$ cat src/rtl/serial_subtract_ctrl_pkg.sv
// Shared definitions for the bit-serial subtractor controller:
// FSM state encodings and the operand-width legality rule.
package serial_subtract_ctrl_pkg;

    typedef enum logic [1:0] {
        ST_IDLE  = 2'd0,
        ST_SHIFT = 2'd1,
        ST_DONE  = 2'd2
    } state_t;

    localparam int MIN_WIDTH = 2;
    localparam int MAX_WIDTH = 32;

    function automatic bit width_legal(input int w);
        return (w >= MIN_WIDTH) && (w <= MAX_WIDTH);
    endfunction

endpackage

$ cat src/rtl/serial_subtract_ctrl_full_subtractor.sv
// One-bit full subtractor cell: diff = a - b - bin, bout = borrow out.
module serial_subtract_ctrl_full_subtractor (
    input  logic a,
    input  logic b,
    input  logic bin,
    output logic diff,
    output logic bout
);

    assign diff = a ^ b ^ bin;
    assign bout = (~a & b) | (~(a ^ b) & bin);

endmodule

$ cat src/rtl/serial_subtract_ctrl.sv
// Bit-serial subtractor controller: a - b - bin, LSB first, one bit per clock
// through a single full-subtractor cell with the borrow carried in a flop.
module serial_subtract_ctrl
    import serial_subtract_ctrl_pkg::*;
#(
    parameter int WIDTH = 8
) (
    input  logic             clk,
    input  logic             rst,
    input  logic             start,
    input  logic             abort,
    input  logic [WIDTH-1:0] a,
    input  logic [WIDTH-1:0] b,
    input  logic             bin,
    output logic             ready,
    output logic             busy,
    output logic             done,
    output logic [WIDTH-1:0] diff,
    output logic             bout
);

    localparam int CNT_W = $clog2(WIDTH);

    generate
        if (!width_legal(WIDTH)) begin : g_width_check
            $error("serial_subtract_ctrl: WIDTH must be within 2..32");
        end
    endgenerate

    state_t           state;
    state_t           state_nx;
    logic [CNT_W-1:0] cnt;
    logic [WIDTH-1:0] sa;
    logic [WIDTH-1:0] sb;
    logic [WIDTH-1:0] sd;
    logic [WIDTH-1:0] diff_q;
    logic             bout_q;
    logic             borrow;
    logic             cell_d;
    logic             cell_bo;
    logic             last_bit;

    serial_subtract_ctrl_full_subtractor u_cell (
        .a    (sa[0]),
        .b    (sb[0]),
        .bin  (borrow),
        .diff (cell_d),
        .bout (cell_bo)
    );

    assign last_bit = (cnt == CNT_W'(WIDTH - 1));

    always_ff @(posedge clk or posedge rst) begin
        if (rst) begin
            state <= ST_IDLE;
        end else begin
            state <= state_nx;
        end
    end

    always_comb begin
        state_nx = state;
        ready    = 1'b0;
        done     = 1'b0;
        case (state)
            ST_IDLE: begin
                ready = 1'b1;
                if (start) begin
                    state_nx = ST_SHIFT;
                end
            end
            ST_SHIFT: begin
                // abort has priority over finishing the last bit
                if (abort) begin
                    state_nx = ST_IDLE;
                end else if (last_bit) begin
                    state_nx = ST_DONE;
                end
            end
            ST_DONE: begin
                done     = 1'b1;
                state_nx = ST_IDLE;
            end
            default: begin
                state_nx = ST_IDLE;
            end
        endcase
    end

    assign busy = ~ready;
    assign diff = diff_q;
    assign bout = bout_q;

    always_ff @(posedge clk or posedge rst) begin
        if (rst) begin
            cnt    <= '0;
            sa     <= '0;
            sb     <= '0;
            sd     <= '0;
            borrow <= 1'b0;
            diff_q <= '0;
            bout_q <= 1'b0;
        end else begin
            case (state)
                ST_IDLE: begin
                    if (start) begin
                        sa     <= a;
                        sb     <= b;
                        sd     <= '0;
                        borrow <= bin;
                        cnt    <= '0;
                    end
                end
                ST_SHIFT: begin
                    if (abort) begin
                        cnt    <= '0;
                        sa     <= '0;
                        sb     <= '0;
                        sd     <= '0;
                        borrow <= 1'b0;
                    end else begin
                        sd     <= {cell_d, sd[WIDTH-1:1]};
                        sa     <= sa >> 1;
                        sb     <= sb >> 1;
                        borrow <= cell_bo;
                        // hold the count on the final bit so it never wraps
                        if (last_bit) begin
                            diff_q <= {cell_d, sd[WIDTH-1:1]};
                            bout_q <= cell_bo;
                        end else begin
                            cnt <= cnt + 1'b1;
                        end
                    end
                end
                default: begin
                end
            endcase
        end
    end

    a_done_single: assert property (@(posedge clk) disable iff (rst) done |=> !done);
    a_cnt_range:   assert property (@(posedge clk) disable iff (rst)
                                    (state == ST_SHIFT) |-> (cnt <= CNT_W'(WIDTH - 1)));

endmodule
$ cat config.mk
export PLATFORM = asap7
export DESIGN_NAME = serial_subtract_ctrl
export DESIGN_NICKNAME = d
export VERILOG_FILES = /design/src/rtl/serial_subtract_ctrl_pkg.sv /design/src/rtl/serial_subtract_ctrl_full_subtractor.sv /design/src/rtl/serial_subtract_ctrl.sv
export SDC_FILE = /design/constraint.sdc
export NUM_CORES = 1
export LEC_CHECK = 0
export BUFFER_PORTS_ARGS = -buffer_cell BUFx2_ASAP7_75t_R
export CELL_PAD_IN_SITES_DETAIL_PLACEMENT = 0
export CELL_PAD_IN_SITES_GLOBAL_PLACEMENT = 1
export CORE_MARGIN = 1
export CORE_UTILIZATION = 46
export CORNER = BC
export CTS_CLUSTER_DIAMETER = 30
export DETAILED_ROUTE_END_ITERATION = 16
export GPL_ROUTABILITY_DRIVEN = 0
export PLACE_DENSITY = 0.9
export SKIP_CTS_REPAIR_TIMING = 1
export SYNTH_ARGS = -nofsm -noshare
export SYNTH_HDL_FRONTEND = slang
export SYNTH_SLANG_ARGS = --single-unit
$ cat constraint.sdc
# times in ps, capacitances in fF
create_clock -name clk -period 205 [get_ports clk]
set_input_delay 10.25 -clock clk [delete_from_list [all_inputs] [get_ports clk]]
set_output_delay 10.25 -clock clk [all_outputs]
set_load 5 [all_outputs]
# Yosys cells after proc, flatten, opt, wreduce, memory -nomap -nowiden
# Cells that the tools add are included.
[word_totals] output_inout_bits=12 regBits=39 input_bits=21 word_cells=52
[classes] n_eq_ne=6 mux=22 n_reduce_logical=6 bitwise_logic=9 add_sub_neg=1
[op_table] cell="one-hot mux 8 bit (2 select lines)" count=3
[op_table] cell="2-to-1 mux 8 bit" count=4
[op_table] cell="2-to-1 mux 7 bit" count=2
[op_table] cell="2-to-1 mux 3 bit" count=3
[op_table] cell="2-to-1 mux 2 bit" count=3
[op_table] cell="inequality test 3 bit (second input constant)" count=2
[op_table] cell="one-hot mux 3 bit (2 select lines)" count=1
[op_table] cell="AND reduction 3 bit" count=2
[op_table] cell="2-to-1 mux 1 bit" count=4
[op_table] cell="inverter 1 bit" count=4
[op_table] cell="one-hot mux 2 bit (2 select lines)" count=1
[op_table] cell="AND reduction 2 bit" count=2
[op_table] cell="adder 3 x 1 -> 3 bit (second input constant)" count=1
[op_table] cell="== test 3 bit (second input constant)" count=1
[op_table] cell="bitwise AND 1 bit" count=2
[op_table] cell="== test 2 x 1 -> 1 bit (second input constant)" count=1
[op_table] cell="== test 2 bit (second input constant)" count=1
[op_table] cell="zero test 2 bit" count=1
[op_table] cell="inequality test 2 bit (second input constant)" count=1
[op_table] cell="one-hot mux 1 bit (2 select lines)" count=1
[op_table] cell="nonzero test 2 bit" count=1
[op_table] cell="XOR 1 bit" count=2
[op_table] cell="bitwise OR 1 bit" count=1

# Logic depth before layout (Yosys ltp)
# Gate-level depths: netlist (run 1).
[depth] ltp_word=6 depth_mapped=5 ltp_nobuf=4

# By module
# A second synthesis (run 1) with hierarchy kept.
[unflattened] cells_unflattened=171 hier_area_um2=27.119
[modules_own_cells] module="serial_subtract_ctrl" instances=1 seq_area_each_um2=14.405 area_per_inst_um2=26.769 cells_each=168
[modules_own_cells] module="serial_subtract_ctrl_full_subtractor" instances=1 seq_area_each_um2=0.000 area_per_inst_um2=0.350 cells_each=3

# Least setup slack after synthesis (run 1)
# No wires, ideal clock.
[synth_path] path_type="register to register" from="register cnt[0]" to="register diff_q[7], in the netlist diff[7]" path_slack_ps=34.1 arrival_ps=156.2 synth_period_minus_slack_ps=170.9 t_required_ps=190.3 stages_incl_launch_ff=6 setup_time_ps=14.7 path_buffers=1 path_cell_list="DFFASRHQNx1 OR3x1 OR4x2 BUFx6f NAND2x1 OA21x2"
[synth_via] elab_chain_len=2
[synth_rtl] item="start: declaration" line="serial_subtract_ctrl.sv:32" text="logic [CNT_W-1:0] cnt;"
[synth_rtl] item="start signal: assignment" line="serial_subtract_ctrl.sv:131" text="cnt <= cnt + 1'b1;"
[synth_rtl] item="== test 3 bit" line="serial_subtract_ctrl.sv:51" text="assign last_bit = (cnt == CNT_W'(WIDTH - 1));"
[synth_rtl] item="AND reduction 3 bit (no line)"
[synth_rtl] item="end signal: assignment" line="serial_subtract_ctrl.sv:128" text="diff_q <= {cell_d, sd[WIDTH-1:1]};"
[synth_rtl] item="end: declaration" line="serial_subtract_ctrl.sv:36" text="logic [WIDTH-1:0] diff_q;"
# Every way passes these cells.
# A chain may end at the register's enable or synchronous reset.

# Final worst setup path (run 1)
[layout_path] from="register state[0]" to="register borrow"
[layout_via] elab_chain_len=3 word_cells_on_any_way=6 classes_between="2 x eq/ne; 1 x mux; 3 x reduce/logical"
[layout_rtl] item="start: declaration" line="serial_subtract_ctrl.sv:30" text="state_t state;"
[layout_rtl] item="start signal: assignment" line="serial_subtract_ctrl.sv:57" text="state <= state_nx;"
[layout_rtl] item="== test 2 x 1 -> 1 bit / zero test 2 bit (equally long branches)" line="serial_subtract_ctrl.sv:104" text="case (state)"
[layout_rtl] item="nonzero test 2 bit (no line) / inequality test 2 bit (equally long branches)"
[layout_rtl] item="AND reduction 2 bit (no line)"
[layout_rtl] item="end signal: assignment" line="serial_subtract_ctrl.sv:110" text="borrow <= bin;"
[layout_rtl] item="end signal: assignment" line="serial_subtract_ctrl.sv:125" text="borrow <= cell_bo;"
[layout_rtl] item="end: declaration" line="serial_subtract_ctrl.sv:38" text="logic borrow;"
# Parallel ways exist; a longest one is shown, timed or not.

==> flow_metrics.py, run 1 <==
metrics = {
    "floorplanning": {
        "die-area_um2": 91.05,
        "fp.dieH_um": 9.542,
        "row_count": 27,
        "die_x_um": 9.542,
        "core_area_um2": 54.72,
        "ios": 33,
        "start_util": 0.4783,
    },
    "min_path": {
        "hp-class": "in2reg",
    },
    "synthesis": {
        "syn_avg_cell_area_um2": 0.1667,
        "synth_largest_area_cell": "DFFASRHQNx1",
        "ys.flop_type": "DFFASRHQNx1",
        "synth-seq-area-share": 0.5504,
        "synthesis.area_um2": 26.17,
        "synth_commonest_cells": "38 x DFFASRHQNx1, 24 x AOI21x1, 18 x INVx1",
        "synth-seq-cells": 38,
        "synth_area_leaders": "DFFASRHQNx1 55%, AOI21x1 11%, OA211x2 6.2%, NAND2x1 5.7%, OAI22x1 3.3%",
        "yosys.area.top_type_share": 0.5504,
        "yosysWarningCount": 1,
        "syn_inst": 157,
        "async_reset_ff_frac": 1.000,
        "yosysMostFrequentCell": "DFFASRHQNx1",
        "ys_types": 26,
    },
    "global_routing": {
        "grt_remaining_overflow": 0,
        "track_usage": 0.06370,
        "grt_pass1_vias": 1647,
        "grt_first_pass_wirelength_um": 718,
        "grt_max_degree": 39,
    },
    "sta": {
        "max_freq_mhz": 5247,
        "worst_pin_slew_ps": 95.48,
        "period_share": 0.9296,
        "rsz0062_at_grt": "no",
        "slew_viol_final": 0,
        "fin_setup_tns_ps": 0,
        "hold_violations": 0,
        "finalSetupViolations": 0,
        "holdWs_ps": 5.279,
        "clock_skew_ps": 2.796,
        "slew_headroom": 0.7016,
        "finalCriticalPeriod_ps": 190.6,
    },
    "job": {
        "maxCapViolations": 0,
    },
    "critical_path": {
        "start_kind": "flip-flop",
        "crit_path_end_kind": "flip-flop",
        "worst-setup-path-type": "reg2reg",
        "arrival_ps": 215,
        "reg2reg_slack_ps": 14,
        "worst_ep_required_time_ps": 229,
        "critPathMaxFanout": 19,
    },
    "power_and_ir_drop": {
        "power_frac_clock": 0.225,
        "seqPwrFrac": 0.489,
        "power_density_nw_per_um2": 17960,
        "pwr-share-comb": 0.286,
        "swShare": 0.3439,
        "peakVddDrop_mv": 4.798,
        "total_leakage_power_nw": 15.22,
        "p_int_w": 0.0003986,
        "p_switching_w": 0.0002089,
    },
    "clocking": {
        "cts_buffers": 5,
        "cts_tree": "done",
        "htreeDepth": 2,
        "clock_sinks": 38,
        "cts.clk_slew.worst_paths_ps": 22,
        "root_buffer": "BUFx2",
        "cts.path.max_buffers": 2,
        "insertion_delay_ps": 37,
    },
    "routing": {
        "post_drt_wl_per_cell_um": 1.422,
        "routed_wirelength_um": 438,
        "drc": 0,
        "vias": 1778,
        "viasPerCell": 5.773,
        "detail-route-antenna-nets": 0,
        "drt-pass1-iter-count": 3,
        "drt_iter0_markers": 21,
    },
    "placed_design": {
        "placedCellCount": 279,
        "port_buffers": 32,
        "post-dp-hpwl_um": 319.1,
        "post_dp_cell_area_um2": 31.61,
    },
    "cells_and_area": {
        "final_cell_count_no_fill": 308,
        "syn_to_final_growth_pct": 29.25,
        "diodes": 0,
        "finish.utilization": 0.6182,
        "drive_above_1_share": 0.3858,
        "fin_area_um2": 33.83,
        "final_net_count": 277,
    },
    "status": {
        "status": "completed",
    },
}
-- power groups by stage --
stage | sequential, W | clock [W] | combinational [W]
finish | 0.000297 | 0.000137 | 0.000174
global route | 0.000299 | 0.000145 | 0.000183
CTS | 0.000297 | 0.000139 | 0.000164
detailed placement | 0.000304 | 0 | 0.000164
global placement | 0.000303 | 0 | 0.000163
floorplan | 0.000298 | 0 | 0.000138
-- worst max-delay path, stage by stage (launching register included) --
cell and delay (ps):
DFFASRHQNx1 62, OR3x1 62, OA211x2 41, AOI21x1 10
-- kinds of logic (layout without fill, tap and decap cells) --
group           count (synthesis)  count (layout)  share of synthesized area
compound gates                 57              57                     0.2579
fa+ha+maj                       1               1                   0.007799
buf+inv                        28              88                    0.06240
flops                          38              38                     0.5504
other cells                     1              38                   0.001671
simple gates                   32              32                     0.1198
-- placed cells by master, fill, tap and decap left out, drive strengths merged --
| cell | n |
|---|---|
| AND2 | 9 |
| AND3 | 1 |
| AO21 | 2 |
| AO22 | 1 |
| AO32 | 3 |
| AOI21 | 24 |
| AOI22 | 1 |
| BUF | 68 |
| DFFASRHQN | 38 |
| FA | 1 |
| INV | 20 |
| NAND2 | 17 |
| NOR2 | 1 |
| OA21 | 4 |
| OA211 | 14 |
| OAI21 | 2 |
| OAI22 | 6 |
| OR3 | 2 |
| OR4 | 2 |
| TIEHI | 38 |
-- registers in the layout, indices dropped and copies added, names as in the netlist --
| name | cells |
|---|---|
| sa | 8 |
| cnt | 3 |
| diff | 8 |
| state | 2 |
| bout | 1 |
| sb | 8 |
| borrow | 1 |
| sd | 7 |
-- through the flow --
step / setup slack, ps / total power (W)
3_5_place_dp: 18.54 / 0.0004679
6_report: 14.42 / 0.0006075
4_1_cts: 14.89 / 0.0006004
2_1_floorplan: 34.13 / 0.0004368
5_1_grt: 9.919 / 0.0006271
3_3_place_gp: 20.57 / 0.0004662
-- path summary, 6_finish.rpt --
kind,startpoint,to,depth (start not counted)
hold reg to reg,sb[3],sb[3],1
setup / recovery,state[0],borrow,3
max in group asynchronous,rst,state[1],4
min in group asynchronous,rst,diff[1],4
hold / removal,start,state[0],3
setup reg to reg,state[0],borrow,3
-- area by class of cell --
type	count	area (µm²)
tie	38	1.662
multi-input combinational	90	10.09
sequential	38	14.41
timing repair buffer	62	4.622
inverter	20	0.9331
clock buffer	6	0.5395
fill	313	20.89
tap	54	1.575
-- routing by layer --
layer	global-route usage	wire length, µm	vias up
M7	0	0	-
M6	0	0	0
M5	0.02735	24	0
M4	0.02251	42	30
M3	0.1242	209	107
M2	0.1389	162	954
M1	-	-	687
No activity file was read; power rests on OpenSTA's default activity.
==> run 2: changes to the inputs <==
--- a/config.mk
+++ b/config.mk
@@ -6,16 +6,18 @@
 export NUM_CORES = 1
 export LEC_CHECK = 0
 export BUFFER_PORTS_ARGS = -buffer_cell BUFx2_ASAP7_75t_R
-export CELL_PAD_IN_SITES_DETAIL_PLACEMENT = 0
-export CELL_PAD_IN_SITES_GLOBAL_PLACEMENT = 1
+export CELL_PAD_IN_SITES_DETAIL_PLACEMENT = 2
+export CELL_PAD_IN_SITES_GLOBAL_PLACEMENT = 2
 export CORE_MARGIN = 1
-export CORE_UTILIZATION = 46
+export CORE_UTILIZATION = 39
 export CORNER = BC
 export CTS_CLUSTER_DIAMETER = 30
 export DETAILED_ROUTE_END_ITERATION = 16
 export GPL_ROUTABILITY_DRIVEN = 0
-export PLACE_DENSITY = 0.9
+export PLACE_DENSITY = 0.91
 export SKIP_CTS_REPAIR_TIMING = 1
 export SYNTH_ARGS = -nofsm -noshare
 export SYNTH_HDL_FRONTEND = slang
+export SYNTH_HIERARCHICAL = 1
+export SYNTH_MINIMUM_KEEP_SIZE = 0
 export SYNTH_SLANG_ARGS = --single-unit
==> flow_metrics.py, run 2 <==
metrics = {
    "status": {
        "status": "completed",
    },
    "routing": {
        "drt-pass1-iter-count": 2,
        "wl_m3_um": 310,
        "m4_length_um": 33,
        "routedLengthm2_um": 226,
        "detail-route-antenna-nets": 0,
        "viasPerCell": 5.876,
        "routed_wirelength_um": 595,
        "vias": 1898,
        "post_drt_wl_per_cell_um": 1.842,
        "drt_iter0_markers": 42,
        "drc": 0,
    },
    "synthesis": {
        "synth_area_leaders": "DFFASRHQNx1 53%, AOI21x1 9.9%, OA211x2 6.5%, NAND2x1 5.8%, INVx1 3.5%",
        "synthesis.area_um2": 27.12,
        "synth_largest_area_cell": "DFFASRHQNx1",
        "ys_types": 28,
        "synth-seq-area-share": 0.5312,
        "syn_inst": 171,
        "synth-seq-cells": 38,
        "syn_avg_cell_area_um2": 0.1586,
        "yosys.area.top_type_share": 0.5312,
        "ys.flop_type": "DFFASRHQNx1",
        "async_reset_ff_frac": 1.000,
        "yosysMostFrequentCell": "DFFASRHQNx1",
        "synth_commonest_cells": "38 x DFFASRHQNx1, 23 x AOI21x1, 22 x INVx1",
        "yosysWarningCount": 33,
    },
    "min_path": {
        "min_from": "abort",
        "hp-class": "in2reg",
    },
    "floorplanning": {
        "fp.dieH_um": 10.34,
        "ios": 33,
        "start_util": 0.4052,
        "core_area_um2": 66.92,
        "die-area_um2": 106.9,
        "row_count": 30,
        "die_x_um": 10.34,
    },
    "sta": {
        "worst_pin_slew_ps": 88.64,
        "clock_skew_ps": 3.211,
        "fin_setup_tns_ps": 0,
        "finalCriticalPeriod_ps": 185.8,
        "holdWs_ps": 4.262,
        "rsz0062_at_grt": "no",
        "period_share": 0.9062,
        "slew_viol_final": 0,
        "max_freq_mhz": 5383,
        "finalSetupViolations": 0,
        "hold_violations": 0,
        "slew_headroom": 0.7230,
    },
    "critical_path": {
        "reg2reg_slack_ps": 19,
        "worst-setup-path-type": "reg2reg",
        "critPathMaxFanout": 17,
        "r2r_start": "state[1]",
        "worst_ep_required_time_ps": 231,
        "max_stage_delay_ps": 54,
        "ff2ff_path_depth": 4,
        "worst-path-stages": 4,
        "cp_cell_sequence": "INVx4 > OR3x1 > OA211x2 > AOI21x1",
        "start_kind": "flip-flop",
        "slowest_stage": "DFFASRHQNx1",
        "crit_path_end_kind": "flip-flop",
        "crit_buf_inv": 1,
        "arrival_ps": 212,
        "worstReg2RegEnd": "sa[1]",
        "crit_family": "flip-flops",
        "crit_start": "state[1]",
        "crit_end": "sa[1]",
    },
    "cells_and_area": {
        "fin_area_um2": 34.72,
        "final_common_cell": "BUFx2",
        "diodes": 0,
        "final_net_count": 284,
        "finish.utilization": 0.5187,
        "drive_above_1_share": 0.3802,
        "syn_to_final_growth_pct": 28.01,
        "final_cell_mix": "54 x BUFx2, 38 x DFFASRHQNx1, 38 x TIEHIx1, 23 x AOI21x1, 22 x INVx1",
    },
    "clocking": {
        "cts.path.max_buffers": 2,
        "htreeDepth": 2,
        "insertion_delay_ps": 40,
        "cts_tree": "done",
        "cts.clk_slew.worst_paths_ps": 26,
        "clock_sinks": 38,
        "cts_buffers": 5,
        "root_buffer": "BUFx2",
    },
    "job": {
        "maxCapViolations": 0,
    },
    "power_and_ir_drop": {
        "peakVddDrop_mv": 3.761,
        "swShare": 0.3435,
        "seqPwrFrac": 0.430,
        "total_leakage_power_nw": 15.60,
        "p_int_w": 0.0004498,
        "power_frac_clock": 0.289,
        "power_density_nw_per_um2": 19740,
        "pwr-share-comb": 0.281,
        "p_switching_w": 0.0002354,
    },
    "global_routing": {
        "track_usage": 0.06606,
        "grt_remaining_overflow": 0,
        "grt_max_degree": 39,
        "grt_pass1_vias": 1877,
        "grt_first_pass_wirelength_um": 897,
    },
    "placed_design": {
        "post-dp-hpwl_um": 393.2,
        "post_dp_cell_area_um2": 32.57,
        "port_buffers": 32,
    },
}
-- run 2: cell types whose count changed in the layout (fill, tap and decap cells not counted), moves of 2 or more --
cell    previous run  this run
BUFx12             0         2
BUFx2             60        54
AND2x4             5         3
OA21x2             4         7
AO21x1             2         4
INVx3              0         3
AO32x1             3         1
INVx1             18        22
NOR2x1             1         3
-- run 2: cell type report --
type,count,area (µm²)
clock inverters,1,0.07290
repair buffers,57,4.272
well taps,60,1.750
flip-flops and latches,38,14.41
inverters,26,1.254
tie cells,38,1.662
clock buffers,7,0.8311
fillers,450,32.21
multi-input cells,96,10.47
-- run 2: worst register-to-register path, delay by kind of cell, from the launching register on --
| family | cells | stage delay [ps] |
|---|---|---|
| AOI/OAI and AO/OA | 2 | 52 |
| buffers and inverters | 1 | 11 |
| DFF | 1 | 54 |
| and+or+nand+nor | 1 | 54 |
-- run 2: worst min path at each step --
stage          endpoint  slack, ps  depth (start not counted)
6_report         borrow          4                          4
5_1_grt           sa[4]          3                          4
4_1_cts        state[0]         -7                          2
3_5_place_dp   state[0]         38                          2
3_3_place_gp   state[0]         38                          2
2_1_floorplan     sa[0]         26                          3
-- run 2: layer usage --
| layer | track usage | up-vias | part of all wire |
|---|---|---|---|
| M1 | - | 711 | - |
| M2 | 0.1378 | 1075 | 0.38 |
| M3 | 0.1368 | 87 | 0.52 |
| M4 | 0.01909 | 25 | 0.055 |
| M5 | 0.02843 | 0 | 0.042 |
| M6 | 0 | 0 | 0 |
| M7 | 0 | - | 0 |
-- run 2: stage by stage --
step | total power [W] | setup slack, ps | std cells
after floorplan | 0.0004495 | 32.91 | 208
after global placement | 0.0004815 | 28.28 | 298
after detailed placement | 0.0004853 | 26.79 | 298
after CTS | 0.0006781 | 21.25 | 306
after global routing | 0.0007069 | 12.52 | 323
final | 0.0006852 | 19.23 | 323
-- run 2: kinds of logic (layout without fill, tap and decap cells) --
group           Yosys count  after routing  synth area share
compound gates           59             59            0.2538
fa+ha+maj                 1              1          0.007527
buf+inv                  36             91           0.08118
flops                    38             38            0.5312
other cells               1             38          0.001613
simple gates             36             36            0.1247
-- run 2: power groups by stage --
stage / clock network (W) / logic (W) / registers [W]
after floorplan: 0 / 0.000151 / 0.000299
after global placement: 0 / 0.000181 / 0.000300
after detailed placement: 0 / 0.000184 / 0.000301
after CTS: 0.000199 / 0.000185 / 0.000294
after global routing: 0.000208 / 0.000202 / 0.000297
final: 0.000198 / 0.000192 / 0.000295
==> run 3: changes to the inputs <==
--- a/config.mk
+++ b/config.mk
@@ -5,16 +5,18 @@
 export SDC_FILE = /design/constraint.sdc
 export NUM_CORES = 1
 export LEC_CHECK = 0
+export ABC_AREA = 1
 export BUFFER_PORTS_ARGS = -buffer_cell BUFx2_ASAP7_75t_R
 export CELL_PAD_IN_SITES_DETAIL_PLACEMENT = 2
 export CELL_PAD_IN_SITES_GLOBAL_PLACEMENT = 2
 export CORE_MARGIN = 1
 export CORE_UTILIZATION = 39
 export CORNER = BC
+export CTS_BUF_LIST = BUFx4_ASAP7_75t_R BUFx8_ASAP7_75t_R
 export CTS_CLUSTER_DIAMETER = 30
 export DETAILED_ROUTE_END_ITERATION = 16
 export GPL_ROUTABILITY_DRIVEN = 0
-export PLACE_DENSITY = 0.91
+export PLACE_DENSITY = 0.92
 export SKIP_CTS_REPAIR_TIMING = 1
 export SYNTH_ARGS = -nofsm -noshare
 export SYNTH_HDL_FRONTEND = slang
==> flow_metrics.py, run 3 <==
metrics = {
    "cells_and_area": {
        "syn_to_final_growth_pct": 30.26,
        "fill_cells": 552,
        "final_common_cell": "BUFx2",
        "drive_above_1_share": 0.3025,
        "diodes": 0,
        "final_cell_mix": "69 x BUFx2, 38 x DFFASRHQNx1, 38 x TIEHIx1, 37 x NAND2x1, 36 x INVx1",
        "final_net_count": 345,
    },
    "sta": {
        "finalSetupViolations": 0,
        "rsz0062_at_grt": "no",
        "clock_skew_ps": 2.986,
        "fin_setup_tns_ps": 0,
        "slew_headroom": 0.7235,
        "holdWs_ps": 3.880,
        "period_share": 0.9647,
        "hold_violations": 0,
        "slew_viol_final": 0,
        "max_freq_mhz": 5056,
        "worst_pin_slew_ps": 88.50,
        "finalCriticalPeriod_ps": 197.8,
    },
    "synthesis": {
        "async_reset_ff_frac": 1.000,
        "syn_inst": 214,
        "ys.flop_type": "DFFASRHQNx1",
        "synth-seq-area-share": 0.4791,
        "yosysMostFrequentCell": "DFFASRHQNx1",
        "synth-seq-cells": 38,
        "ys_types": 25,
        "syn_avg_cell_area_um2": 0.1405,
        "yosys.area.top_type_share": 0.4791,
        "yosysWarningCount": 33,
        "synth_commonest_cells": "38 x DFFASRHQNx1, 37 x NAND2x1, 36 x INVx1",
        "synth_area_leaders": "DFFASRHQNx1 48%, AOI21x1 11%, NAND2x1 11%, INVx1 5.2%, NOR2x1 5.2%",
        "synthesis.area_um2": 30.06,
        "synth_largest_area_cell": "DFFASRHQNx1",
    },
    "routing": {
        "vias": 2183,
        "post_drt_wl_per_cell_um": 2.026,
        "drt_iter0_markers": 29,
        "drt-pass1-iter-count": 3,
        "viasPerCell": 5.626,
        "detail-route-antenna-nets": 0,
        "routed_wirelength_um": 786,
        "drc": 0,
    },
    "clocking": {
        "clock_sinks": 38,
        "insertion_delay_ps": 43,
        "cts.path.max_buffers": 2,
        "root_buffer": "BUFx4",
        "cts_buffers": 5,
        "htreeDepth": 2,
        "cts_tree": "done",
        "cts.clk_slew.worst_paths_ps": 18,
    },
    "floorplanning": {
        "die-area_um2": 116.2,
        "fp.dieH_um": 10.78,
        "die_x_um": 10.78,
        "ios": 33,
        "row_count": 32,
        "start_util": 0.3978,
        "core_area_um2": 75.58,
    },
    "global_routing": {
        "grt_pass1_vias": 1971,
        "grt_remaining_overflow": 0,
        "grt_max_degree": 39,
        "grt_first_pass_wirelength_um": 979,
        "track_usage": 0.06800,
    },
    "critical_path": {
        "r2r_start": "state[1]",
        "crit_start": "state[0]",
        "crit_path_end_kind": "output pin",
        "slowest_stage": "DFFASRHQNx1",
        "critPathMaxFanout": 15,
        "start_kind": "flip-flop",
        "max_stage_delay_ps": 57,
        "worst_ep_required_time_ps": 195,
        "cp_cell_sequence": "BUFx3 > AND2x2 > INVx1 > BUFx2",
        "worst-setup-path-type": "reg2out",
        "arrival_ps": 188,
    },
    "power_and_ir_drop": {
        "power_density_nw_per_um2": 17130,
        "total_leakage_power_nw": 17.60,
        "peakVddDrop_mv": 4.476,
        "finalPower_w": 0.0006707,
    },
    "min_path": {
        "hp-class": "in2reg",
        "min_from": "a[7]",
    },
    "placed_design": {
        "post-dp-hpwl_um": 427.8,
        "port_buffers": 32,
    },
    "job": {
        "maxCapViolations": 0,
    },
    "status": {
        "status": "completed",
    },
}
-- run 3: cell types whose count changed in the layout (fill, tap and decap cells not counted), moves of 14 or more --
cell     delta
NAND2x1    +19
BUFx2      +15
NOR2x1     +15
OA211x2    -15
INVx1      +14
-- run 3: metrics by stage --
step	setup WS [ps]	utilization	std cells	area (µm²)
final	7.232	0.5181	388	39.16
after CTS	6.670	0.4824	351	36.46
after detailed placement	26.57	0.4713	343	35.62
after global routing	3.147	0.5181	388	39.16
after floorplan	43.30	-	251	31.68
after global placement	30.43	0.4713	343	35.62
-- run 3: area by class of cell --
cell class / count / area, µm² / area share
flip-flops and latches: 38 / 14.41 / 0.3678
clock buffers: 7 / 0.7873 / 0.02010
multi-input cells: 123 / 12.70 / 0.3243
tie cells: 38 / 1.662 / 0.04244
inverters: 42 / 2.012 / 0.05138
well taps: 64 / 1.866 / 0.04765
clock inverters: 1 / 0.05832 / 0.001489
repair buffers: 75 / 5.672 / 0.1448
-- run 3: cells by family after synthesis --
group | synth area share
other | 0.001455
buffers and inverters | 0.09699
flip-flops | 0.4791
AO/OA/AOI/OAI | 0.1717
AND/OR/NAND/NOR | 0.2439
adder cells (fa/ha/maj) | 0.006790
-- run 3: worst max-delay path, delay by kind of cell (launching register included) --
| family | cells | cell delay, ps |
|---|---|---|
| buffers and inverters | 3 | 61 |
| flip-flops | 1 | 57 |
| AND/OR/NAND/NOR | 1 | 26 |
-- run 3: path summary, 6_finish.rpt --
kind | endpoint | slack [ps] | depth (start not counted)
min | sa[7] | 4 | 4
min reg2reg | diff[7] | 39 | 1
max reg2reg | cnt[0] | 17 | 6
min in group asynchronous | sa[1] | 6 | 5
max | busy | 7 | 4
max in group asynchronous | sb[5] | 169 | 5
-- run 3: metal layers --
metal  GRT usage  vias up  wire [µm]
M7             0        -          0
M6             0        0          0
M5       0.02074        0         26
M4       0.02210       25         50
M3        0.1370      100        442
M2        0.1530     1230        267
M1             -      828          -
-- run 3: power breakdown --
group          internal [W]  total (W)  switching, W  leakage [nW]
Sequential         0.000243   0.000263     0.0000205          4.16
Combinational     0.0000751   0.000217      0.000142          12.8
Clock             0.0000934   0.000191     0.0000971         0.641
Total              0.000411   0.000671      0.000260          17.6
